## src/rtl/start_dip_pkg.sv

```systemverilog
// -----------------------------------------------------------------------------
// start_dip_pkg
// Shared types and helpers for the start/DIP input conditioner and the
// wire-buffer sequencer downstream of it.
//   start_state_e : debounce FSM states for the start pushbutton
//   is_legal_dip  : returns 1 for the seven DIP codes the sequencer accepts
// -----------------------------------------------------------------------------
package start_dip_pkg;

    typedef enum logic [1:0] {
        IDLE         = 2'd0,
        PRESS_WAIT   = 2'd1,
        PRESSED      = 2'd2,
        RELEASE_WAIT = 2'd3
    } start_state_e;

    // Legal codes are 0010 through 1000 inclusive.
    function automatic logic is_legal_dip(input logic [3:0] code);
        logic legal;
        case (code)
            4'b0010: legal = 1'b1;
            4'b0011: legal = 1'b1;
            4'b0100: legal = 1'b1;
            4'b0101: legal = 1'b1;
            4'b0110: legal = 1'b1;
            4'b0111: legal = 1'b1;
            4'b1000: legal = 1'b1;
            default: legal = 1'b0;
        endcase
        return legal;
    endfunction

endpackage

```

## src/rtl/start_dip_conditioner_bit_sync.sv

```systemverilog
// -----------------------------------------------------------------------------
// bit_sync
// Multi-flop synchroniser for one asynchronous input bit.
//   clk : destination clock
//   rst : asynchronous active-high reset, loads RESET_VAL into every stage
//   d   : asynchronous input
//   q   : synchronised output (last stage of the chain)
// -----------------------------------------------------------------------------
module bit_sync #(
    parameter int   SYNC_STAGES = 2,
    parameter logic RESET_VAL   = 1'b0
) (
    input  logic clk,
    input  logic rst,
    input  logic d,
    output logic q
);

    logic [SYNC_STAGES-1:0] chain;

    // Shift the raw bit through the synchroniser chain.
    always_ff @(posedge clk or posedge rst) begin
        if (rst) begin
            chain <= {SYNC_STAGES{RESET_VAL}};
        end else begin
            chain <= {chain[SYNC_STAGES-2:0], d};
        end
    end

    assign q = chain[SYNC_STAGES-1];

endmodule

```

## src/rtl/start_dip_conditioner.sv

```systemverilog
// -----------------------------------------------------------------------------
// start_dip_conditioner
// Synchronises and debounces the active-low start pushbutton and the 4-bit
// DIP switch bank. An accepted press gives a one-cycle start_pulse when the
// current debounced DIP code is legal, otherwise a one-cycle start_reject.
//   clk          : system clock
//   rst          : asynchronous active-high reset
//   start_n      : raw pushbutton, low = pressed (asynchronous)
//   dip_raw      : raw DIP switches (asynchronous)
//   start_pulse  : one-cycle strobe, press accepted with a legal code
//   start_reject : one-cycle strobe, press accepted with an illegal code
//   dip_code     : debounced DIP value
//   dip_valid    : dip_code is one of the legal codes
//   dip_changed  : one-cycle strobe whenever dip_code is reloaded
// -----------------------------------------------------------------------------
module start_dip_conditioner
    import start_dip_pkg::*;
#(
    parameter int DEBOUNCE_CYCLES = 270000,
    parameter int SYNC_STAGES     = 2
) (
    input  logic       clk,
    input  logic       rst,
    input  logic       start_n,
    input  logic [3:0] dip_raw,
    output logic       start_pulse,
    output logic       start_reject,
    output logic [3:0] dip_code,
    output logic       dip_valid,
    output logic       dip_changed
);

    localparam int               CNT_W    = $clog2(DEBOUNCE_CYCLES);
    localparam logic [CNT_W-1:0] CNT_MAX  = CNT_W'(DEBOUNCE_CYCLES - 1);
    localparam logic [CNT_W-1:0] CNT_ZERO = {CNT_W{1'b0}};
    localparam logic [CNT_W-1:0] CNT_ONE  = CNT_W'(1);

    logic             start_sync;
    logic [3:0]       dip_sync;

    start_state_e     state;
    start_state_e     state_nxt;
    logic [CNT_W-1:0] cnt;
    logic [CNT_W-1:0] cnt_nxt;
    logic             pulse_nxt;
    logic             reject_nxt;

    logic [3:0]       cand;
    logic [CNT_W-1:0] dcnt;

    // Released level is 1 so a reset never looks like a press.
    bit_sync #(
        .SYNC_STAGES (SYNC_STAGES),
        .RESET_VAL   (1'b1)
    ) u_start_sync (
        .clk (clk),
        .rst (rst),
        .d   (start_n),
        .q   (start_sync)
    );

    for (genvar i = 0; i < 4; i++) begin : g_dip_sync
        bit_sync #(
            .SYNC_STAGES (SYNC_STAGES),
            .RESET_VAL   (1'b0)
        ) u_dip_sync (
            .clk (clk),
            .rst (rst),
            .d   (dip_raw[i]),
            .q   (dip_sync[i])
        );
    end

    // Start FSM next-state, counter and strobe decode.
    always_comb begin
        state_nxt  = state;
        cnt_nxt    = cnt;
        pulse_nxt  = 1'b0;
        reject_nxt = 1'b0;
        case (state)
            IDLE: begin
                if (!start_sync) begin
                    state_nxt = PRESS_WAIT;
                    cnt_nxt   = CNT_ZERO;
                end else begin
                    state_nxt = IDLE;
                end
            end
            PRESS_WAIT: begin
                if (start_sync) begin
                    state_nxt = IDLE;
                end else if (cnt == CNT_MAX) begin
                    // Uses dip_valid as registered before this edge, so a
                    // DIP reload on the same edge cannot affect this press.
                    state_nxt  = PRESSED;
                    pulse_nxt  = dip_valid;
                    reject_nxt = !dip_valid;
                end else begin
                    cnt_nxt = cnt + CNT_ONE;
                end
            end
            PRESSED: begin
                if (start_sync) begin
                    state_nxt = RELEASE_WAIT;
                    cnt_nxt   = CNT_ZERO;
                end else begin
                    state_nxt = PRESSED;
                end
            end
            RELEASE_WAIT: begin
                if (!start_sync) begin
                    // Release bounce: back to held, no new strobe.
                    state_nxt = PRESSED;
                end else if (cnt == CNT_MAX) begin
                    state_nxt = IDLE;
                end else begin
                    cnt_nxt = cnt + CNT_ONE;
                end
            end
            default: begin
                state_nxt = IDLE;
                cnt_nxt   = CNT_ZERO;
            end
        endcase
    end

    // Start FSM state, counter and registered strobes.
    always_ff @(posedge clk or posedge rst) begin
        if (rst) begin
            state        <= IDLE;
            cnt          <= CNT_ZERO;
            start_pulse  <= 1'b0;
            start_reject <= 1'b0;
        end else begin
            state        <= state_nxt;
            cnt          <= cnt_nxt;
            start_pulse  <= pulse_nxt;
            start_reject <= reject_nxt;
        end
    end

    // DIP debounce: candidate tracking, saturating stability counter and
    // reload of the published code once the candidate has been stable long
    // enough and differs from what is currently published.
    always_ff @(posedge clk or posedge rst) begin
        if (rst) begin
            cand        <= 4'b0000;
            dcnt        <= CNT_ZERO;
            dip_code    <= 4'b0000;
            dip_valid   <= 1'b0;
            dip_changed <= 1'b0;
        end else begin
            if (dip_sync != cand) begin
                cand <= dip_sync;
                dcnt <= CNT_ZERO;
            end else if (dcnt != CNT_MAX) begin
                dcnt <= dcnt + CNT_ONE;
            end else begin
                dcnt <= dcnt;
            end

            if ((dcnt == CNT_MAX) && (cand != dip_code)) begin
                dip_code    <= cand;
                dip_valid   <= is_legal_dip(cand);
                dip_changed <= 1'b1;
            end else begin
                dip_changed <= 1'b0;
            end
        end
    end

endmodule

```

## config.mk

```make
export PLATFORM = ihp-sg13g2
export DESIGN_NAME = start_dip_conditioner
export DESIGN_NICKNAME = d
export VERILOG_FILES = /design/src/rtl/start_dip_pkg.sv /design/src/rtl/start_dip_conditioner_bit_sync.sv /design/src/rtl/start_dip_conditioner.sv
export SDC_FILE = /design/constraint.sdc
export NUM_CORES = 1
export LEC_CHECK = 0
export BUFFER_PORTS_ARGS = -buffer_cell sg13g2_buf_4
export CORE_MARGIN = 20
export CORE_UTILIZATION = 30
export DETAILED_ROUTE_END_ITERATION = 6
export PLACE_DENSITY_LB_ADDON = 0.1
export SLEW_MARGIN = 40
export SYNTH_ARGS = -nofsm -noshare
export SYNTH_HDL_FRONTEND = slang
export SYNTH_SLANG_ARGS = --single-unit
```

## constraint.sdc

```tcl
create_clock -name clk -period 1.7 [get_ports clk]
set_input_delay 0.17 -clock clk [delete_from_list [all_inputs] [get_ports clk]]
set_output_delay 0.17 -clock clk [all_outputs]
set_load 0.05 [all_outputs]
```

==> impl.org, run 1 <==
** Outcome
- Status :: finished with violations
- Violations in the final reports :: fanout limit

** Critical path
- Ordered list of cells on the worst path :: and3_1, nand4_1, nor4_2, buf_1, or4_1, nand3_1
- In this design, the largest share of critical-path delay is due to simple AND/OR/NAND/NOR gates.
- Setup slack on the worst reg-to-reg path comes out at 0.24 ns.
- The worst setup path is launched from a flop.
- Critical-path maximum fanout :: 7
- The critical path is of the flop to flop type.
- STA classifies the critical path endpoint as a flop.
- Largest stage delay on the critical path :: ~0.28 ns
- Launch point of the worst reg-to-reg path :: cnt[0]$_DFFE_PP0P_
- The critical path starts at cnt[0]$_DFFE_PP0P_.
- For the worst setup path, the data arrival time is 1.66 ns.
- Bufs and invs on worst path :: 1
- For the worst flop-to-flop path, the logic depth is 6.
- Slowest CP cell :: sg13g2_nor4_2
- STA puts the critical path data required time at 1.91 ns.
- Reg-to-Reg End :: cnt[13]$_DFFE_PP0P_

** Logic synthesis
- The share of the synthesized area in compound gates (AO/OA/AOI/OAI) came to 0.0624.
- Most instantiated flip-flop cell in the synthesis netlist :: sg13g2_dfrbpq_1
- Xor and xnor fraction of the mapped netlist area :: 0.0637
- Post-synthesis share of cell area spent on and, or, nand and nor gates :: 0.249
- Syn nets :: roughly 310
- Netlist Area Pre-Place :: 5470 sq um
- The synthesized design contains 62 register bits.
- For this run, the number of Yosys warnings is 1.
- By area, the combinational part of the netlist is dominated by simple AND/OR/NAND/NOR gates.
- Post-synth cell types :: 30
- For this run, the register share of the synthesized area comes to 0.556.
- Dividing the synthesized area by the synthesized cell count gives roughly 18 sq um.
- Measured against the total synthesized area, the mux share comes to 0.0266.
- Post-synthesis instance total :: about 310

** Floorplanning
- Number of placement rows :: 35
- The die is 175 um tall.
- Tap insertion was completed with 0 tapcells.
- Die width :: approximately 170 um
- For this configuration, the core starts out at a cell density of 0.307.
- Placeable Area :: 17800 sq um
- For this design the top-level I/O count stands at 15.
- DIE AREA :: around 30000 sq um

** Detailed routing
- The count of nets left with antenna violations once routing finished came out at 0.
- The detailed router finished its first iteration with 90 violations.
- Average vias per placed instance :: around 6.5
- Final wirelength :: around 9300 um
- After detailed routing, the average wire length per cell comes to between 20 and 30 um.
- Number of search-and-repair iterations in the first detailed-routing pass :: 4
- Number of remaining DRC errors :: 0
- The routed layout has approximately 2300 vias.

** Placed design
- Input and output buffers added on the ports amount to 14.
- After detailed placement, the design holds a cell count of about 330.
- Routability-driven placement congestion ratio :: 0.461
- Detailed placement ended at an HPWL of around 6500 um.

** Power
- Overall power :: 0.00322 W
- VDD sags by at most ~4.3 mV.
- Leakage power of the design :: 751 nW
- Power density cells :: between 500 and 600 nW/um^2

** Global routing
- Entering global routing, the biggest net connects 17 pins.
- Global-route wire length before repair :: ~15000 um
- Total track usage :: 0.0438
- Via count of the first global-routing pass :: roughly 2400
- Antenna violations before repair :: 0
- Global routing finished with a remaining overflow of 0.

** STA
- Maximum clock rate :: around 700 MHz
- Max Transition Viols Final :: 0
- Post-route minimum period :: 1.46 ns
- Final setup vio count :: 0
- Fin Hold WS :: around 0.19 ns
- Crit share post-route :: 0.857
- Between clock sinks in the finished design, the worst skew comes to between 0.006 and 0.007 ns.
- The total count of hold-check failures in the final report was 0.
- At the pin with the least slew margin, the transition time is roughly 0.35 ns.
- Setup repair after global routing left no endpoint under its margin.
- After routing, the total negative slack on setup checks comes to 0 ns.
- The number of max-fanout violations in the final report is 1.
- In this run the tightest slew margin relative to its limit is 0.860.

** Cells and area
- The repair_antennas step left the layout with diodes totalling 0.
- Most common cell after layout, fill and taps aside :: sg13g2_dfrbpq_1
- Number of fill cells :: approximately 1200
- Commonest cells after routing, fill and taps aside :: 62 x sg13g2_dfrbpq_1, 28 x sg13g2_nand3_1, 24 x sg13g2_o21ai_1, 23 x sg13g2_nand2_1, 22 x sg13g2_nor2_1
- In the final design database the tool counted between 300 and 400 nets.
- Final non-filler cell total :: approximately 350
- Of the cells placed in the final design, the portion with a size suffix greater than 1 is 0.114.
- Layout-stage area growth over the synthesis result :: 13.5%

** CTS
- Buffers inserted during clock tree synthesis total 17.
- After clock tree synthesis, the clock-pin slew on the worst setup and hold paths is approximately 0.030 ns.
- Maximum buffer depth of the clock tree :: 2
- Latest clock arrival within the worst-skew pair :: 0.33 ns
- The tree is rooted in a sg13g2_buf_4.
- TritonCTS built the clock tree.
- # clock sinks :: 62
- Number of H-tree levels :: 4

** Run
- Number of max-cap violations :: 0

** Worst hold path
- Worst hold path type :: primary input to async pin
[state kept, by name, summed over array words and instances, names as in the netlist, 2 cells and up]
register,cells
g_dip_sync.u_dip_sync.chain,8
dip_code,4
state,2
cnt,19
u_start_sync.chain,2
cand,4
dcnt,19
[worst max path at each step]
stage	end	slack, ns	depth (start not counted)
3_5_place_dp	cnt[13]$_DFFE_PP0P_	0.25	6
2_1_floorplan	cand[0]$_DFFE_PP0P_	0.23	1
3_3_place_gp	cnt[16]$_DFFE_PP0P_	0.24	6
6_report	cnt[13]$_DFFE_PP0P_	0.24	6
5_1_grt	cnt[18]$_DFFE_PP0P_	0.1	6
4_1_cts	cnt[13]$_DFFE_PP0P_	0.24	6
[cell usage after synthesis, drive strengths merged, types with 2 or more instances]
cell,n,area [sq um]
nor2,23,171
nand2b,3,27.2
nand3b,4,50.8
nor4,12,152
inv,17,92.5
nand2,23,167
or2,2,18.1
nand3,28,254
or4,8,118
nor3,11,99.8
xnor2,15,218
and2,4,36.3
and3,4,50.8
o21ai,24,218
buf,16,142
a21oi,11,99.8
or3,3,38.1
dfrbpq,62,3040
nand4,14,152
xor2,9,131
mux2,8,145
[per-layer routing]
layer / track usage / vias up / wire, um
Metal1: - / 1215 / -
Metal2: 0.102 / 1055 / 4720
Metal4: 0 / 0 / 114
Metal5: 0 / - / 0
Metal3: 0.0760 / 25 / 4420
[final cells by class]
type / count / area [sq um] / area share
Sequential cell: 62 / 3040 / 0.489
Multi-Input combinational cell: 210 / 2200 / 0.354
Timing Repair Buffer: 44 / 479 / 0.0772
Clock buffer: 17 / 392 / 0.0631
Inverter: 17 / 92.5 / 0.0149
Clock inverter: 2 / 10.9 / 0.00175
[report_power, final]
group,switching (W),internal (W),total (W)
registers,0.0000145,0.00199,0.00200
logic,0.0000515,0.0000334,0.0000849
clock network,0.000419,0.000711,0.00113
total,0.000485,0.00273,0.00322
[stage by stage]
step                setup WS (ns)  cell area (sq um)   util
floorplan                   0.235               5470      -
global placement            0.241               5720  0.322
detailed placement          0.254               5720  0.322
CTS                         0.235               6210  0.349
global route               0.0982               6210  0.349
finish                      0.243               6210  0.349
[kinds of logic (layout without fill, tap and decap cells)]
group                     count (synthesis)  after routing
and+or+nand+nor                         141            141
DFF                                      62             62
AOI/OAI and AO/OA                        37             37
buffers and inverters                    33             80
xor gates and xnor gates                 24             24
muxes                                     8              8
[what timing repair did]
action | CTS | global route
setup endpoints to repair | 0 | 0
hold buffers | 5 | 0
resized for setup | 0 | 0
setup buffers | 0 | 0
hold endpoints to repair | 5 | 0
No activity file was read; power rests on OpenSTA's default activity.
==> run 2, diff against run 1 <==
- RECOVER_POWER: unset -> 50
- clock period: 1.7 -> 1.5 ns (I/O delays scaled with it)
==> run 2 against run 1 <==
  * The flow still finishes with violations (fanout limit)
  * Cell area rose by 0.91%
  * Global-route usage down 0.077 points
  * First-iteration DRC count down 28%
  * Combinational power increased by 8.8%
  * Flip-flop and latch count is the same
  * Count of clock-buffer cells in the layout is the same
  * Hold slack lost 0.0014 ns
  * Clock skew grew 0.00071 ns
  * Critical path depth shrank 1
  * Setup slack got worse by 0.13 ns
  * Largest power group unchanged
==> impl.org, run 2 (synthesis gave the netlist of run 1 again) <==
** Detailed routing
- After detailed routing, the wire length on Metal2 is between 4000 and 5000 um.
- In this run the top signal layer used is Metal4.
- After detailed routing, the average wire length per cell comes to about 25 um.
- Average vias per placed instance :: 6.37
- ANT nets after route :: 0
- The final route contains 2299 vias.
- Detailed Route Iter0 Violations :: 65
- Number of search-and-repair iterations in the first detailed-routing pass :: 4
- Routed Metal4 length :: between 60 and 70 um
- Summed over all nets, wire length on Metal3 after detailed routing comes to 4300 um.
- Number of remaining DRC errors :: 0
- Final wirelength :: between 9000 and 10000 um

** STA
- The final number of max-transition violations was 0.
- Sum of negative setup slack :: 0 ns
- Setup violations remaining at the end of the flow were counted as 0.
- Max-slew headroom :: 0.851
- The number of max-fanout violations in the final report came to 1.
- For the pin with the worst max-slew slack, the measured transition is approximately 0.37 ns.
- Number of hold violations in the final report :: 0
- Setup repair after global routing left no endpoint under its margin.
- Crit share post-route :: 0.922
- Largest clock skew in the final design :: around 0.0069 ns
- The routed design could run at a clock period as short as 1.38 ns.
- Maximum clock rate :: 723 MHz

** Critical path
- The largest individual stage delay along the critical path comes from the cell sg13g2_or4_1.
- Top Family by Delay on Critical Path :: simple AND/OR/NAND/NOR gates
- The worst setup path is captured at a flop.
- Critical-path maximum fanout :: 7
- R2R depth :: 5
- Largest stage delay on the critical path :: 0.36 ns
- At the worst endpoint, the required time is ~1.7 ns.
- Data arrival time of the critical path :: 1.58 ns
- In this run the critical register-to-register path is launched from cnt[10]$_DFFE_PP0P_.
- In this run the worst setup path begins at cnt[10]$_DFFE_PP0P_.
- Together, buffers and inverters on the worst path number 0.
- Setup Crit Path Kind :: flop to flop
- The critical path crosses 5 cells after its start point.
- Ordered list of cells on the worst path :: nand4_1, or4_1, nor3_1, mux2_1, o21ai_1
- The worst setup path is launched from a flop.

** Power
- Across the VDD grid, the largest voltage drop is 6.04 mV.
- Of the total power, the share spent switching nets is 0.148.
- The analysis attributes to cell leakage a power of between 700 and 800 nW.
- Power density cells :: a little under 600 nW/um^2
- Of the total power, the clock network draws 0.349.
- Of the total power, combinational logic draws 0.025.
- Summed over all nets, the switching power comes to 0.000539 W.
- Internal Power :: between 0.003 and 0.004 W
- The share of total power dissipated in sequential elements is 0.625.

** CTS
- # clock sinks :: 62
- TritonCTS built the clock tree.
- The clock tree synthesis step divided the H-tree into 4 levels.
- The clock passes through at most 2 buffers.
- Post-CTS sizing :: 0
- In this run, CTS created clock tree buffers numbering 17.
- The root buffer cell chosen for the clock tree is sg13g2_buf_4.
- Latest clock arrival within the worst-skew pair :: about 0.33 ns
- After clock tree synthesis, the clock-pin slew on the worst setup and hold paths is about 0.03 ns.

** Cells and area
- In the final layout, the multi-input gates occupy 2200 sq um.
- Share of post-route cells with drive strength above 1 :: 0.0886
- The repair_antennas step left the layout with diodes totalling 0.
- The largest registers in the layout are cnt x19, dcnt x19, g_dip_sync.u_dip_sync.chain x8.
- Leaving out fill and tap cells, the most frequent cells in the layout are 62 x sg13g2_dfrbpq_1, 32 x sg13g2_buf_1, 28 x sg13g2_nand3_1, 24 x sg13g2_o21ai_1, 23 x sg13g2_nand2_1.
- Number of fill cells :: about 1100
- Compared with the post-synthesis result, the final layout area differs by 14.6%.
- Sequential Area :: ~3000 sq um
- # nets final :: between 300 and 400
- Measured on the finished design, the core utilization comes to 0.352.
- Most common cell after layout, fill and taps aside :: sg13g2_dfrbpq_1

** Floorplanning
- 15 I/O pins were placed.
- After floorplanning, the core was divided into 35 placement rows.
- Across the placement rows, the number of tap cells is 0.
- Initial standard-cell utilization of the core :: 0.307
- DIE AREA :: a little over 30000 sq um
- The die is approximately 170 um wide.
- Placeable Area :: between 15000 and 20000 sq um
- Die height :: between 150 and 200 um

** Global routing
- For this run the aggregate overflow at the end of global routing stands at 0.
- Global-route wire length before repair :: between 10000 and 15000 um
- Total track usage :: 0.0430
- The number of global-route vias before repair was about 2400.
- Entering global routing, the biggest net connects 17 pins.
- The initial antenna violation count is 0.

** Placed design
- Count of input and output buffers :: 14
- Routability-driven placement congestion ratio :: around 0.46
- Detailed placement HPWL :: ~6600 um

** Outcome
- Violations in the final reports :: fanout limit
- The run finished, with violations left.

** Worst hold path
- Worst hold path type :: flop to flop
- Hold path depth :: 0
- Worst hold start :: g_dip_sync[0].u_dip_sync.chain[0]$_DFF_PP0_

** Run
- The tool flagged a number of max-cap violations equal to 0.
## run 2: changes by cell type in the layout (fill, tap and decap cells not counted)
cell                  change
sg13g2_buf_1             +11
sg13g2_buf_2              -1
sg13g2_buf_4              -7
sg13g2_dlygate4sd2_1      +6
## run 2: worst paths after layout
kind	to	slack [ns]
max reg2reg	cnt[18]$_DFFE_PP0P_	0.12
min	g_dip_sync[0].u_dip_sync.chain[1]$_DFF_PP0_	0.19
max in group asynchronous	cnt[7]$_DFFE_PP0P_	0.64
min reg2reg	g_dip_sync[0].u_dip_sync.chain[1]$_DFF_PP0_	0.19
min in group asynchronous	cnt[9]$_DFFE_PP0P_	0.33
max	cnt[18]$_DFFE_PP0P_	0.12
## run 2: area by class of cell
cell class / count / share of cell area
flip-flops and latches: 62 / 0.485
multi-input cells: 210 / 0.351
repair buffers: 53 / 0.0855
clock buffers: 17 / 0.0626
inverters: 17 / 0.0148
clock inverters: 2 / 0.00174
## run 2: power by group through the flow
| stage | Sequential, W | Combinational [W] | Clock [W] |
|---|---|---|---|
| 6_report | 0.00227 | 0.0000924 | 0.00127 |
| 5_1_grt | 0.00227 | 0.000104 | 0.00137 |
| 4_1_cts | 0.00227 | 0.0000982 | 0.00131 |
| 3_5_place_dp | 0.00229 | 0.0000898 | 0 |
| 3_3_place_gp | 0.00229 | 0.0000899 | 0 |
| 2_1_floorplan | 0.00229 | 0.0000559 | 0 |
## run 2: routing by layer
layer,vias to the layer above,global-route usage
Metal4,0,0
Metal5,-,0
Metal2,1054,0.105
Metal1,1229,-
Metal3,16,0.0713
## run 2: metrics by stage
step           setup slack, ns  total power (W)  hold slack (ns)  instance area [sq um]  instances
6_report                 0.117          0.00363            0.191                   6260        361
3_5_place_dp             0.138          0.00238            0.184                   5770        335
3_3_place_gp             0.166          0.00238            0.184                   5770        335
2_1_floorplan           0.0546          0.00235            0.182                   5470        305
5_1_grt                 0.0447          0.00375            0.193                   6260        361
4_1_cts                  0.125          0.00368            0.190                   6260        359
## run 2: repair_timing
action                                 4_1_cts  5_1_grt
hold buffers                                 5        0
setup buffers                                0        2
endpoints found under the hold margin        5        0
setup endpoints to repair                    0        2
## run 2: worst register-to-register path, stage by stage (launching register included)
cell and delay [ns]:
sg13g2_dfrbpq_1 0.25, sg13g2_nand4_1 0.28, sg13g2_or4_1 0.36, sg13g2_nor3_1 0.13
sg13g2_mux2_1 0.19, sg13g2_o21ai_1 0.04
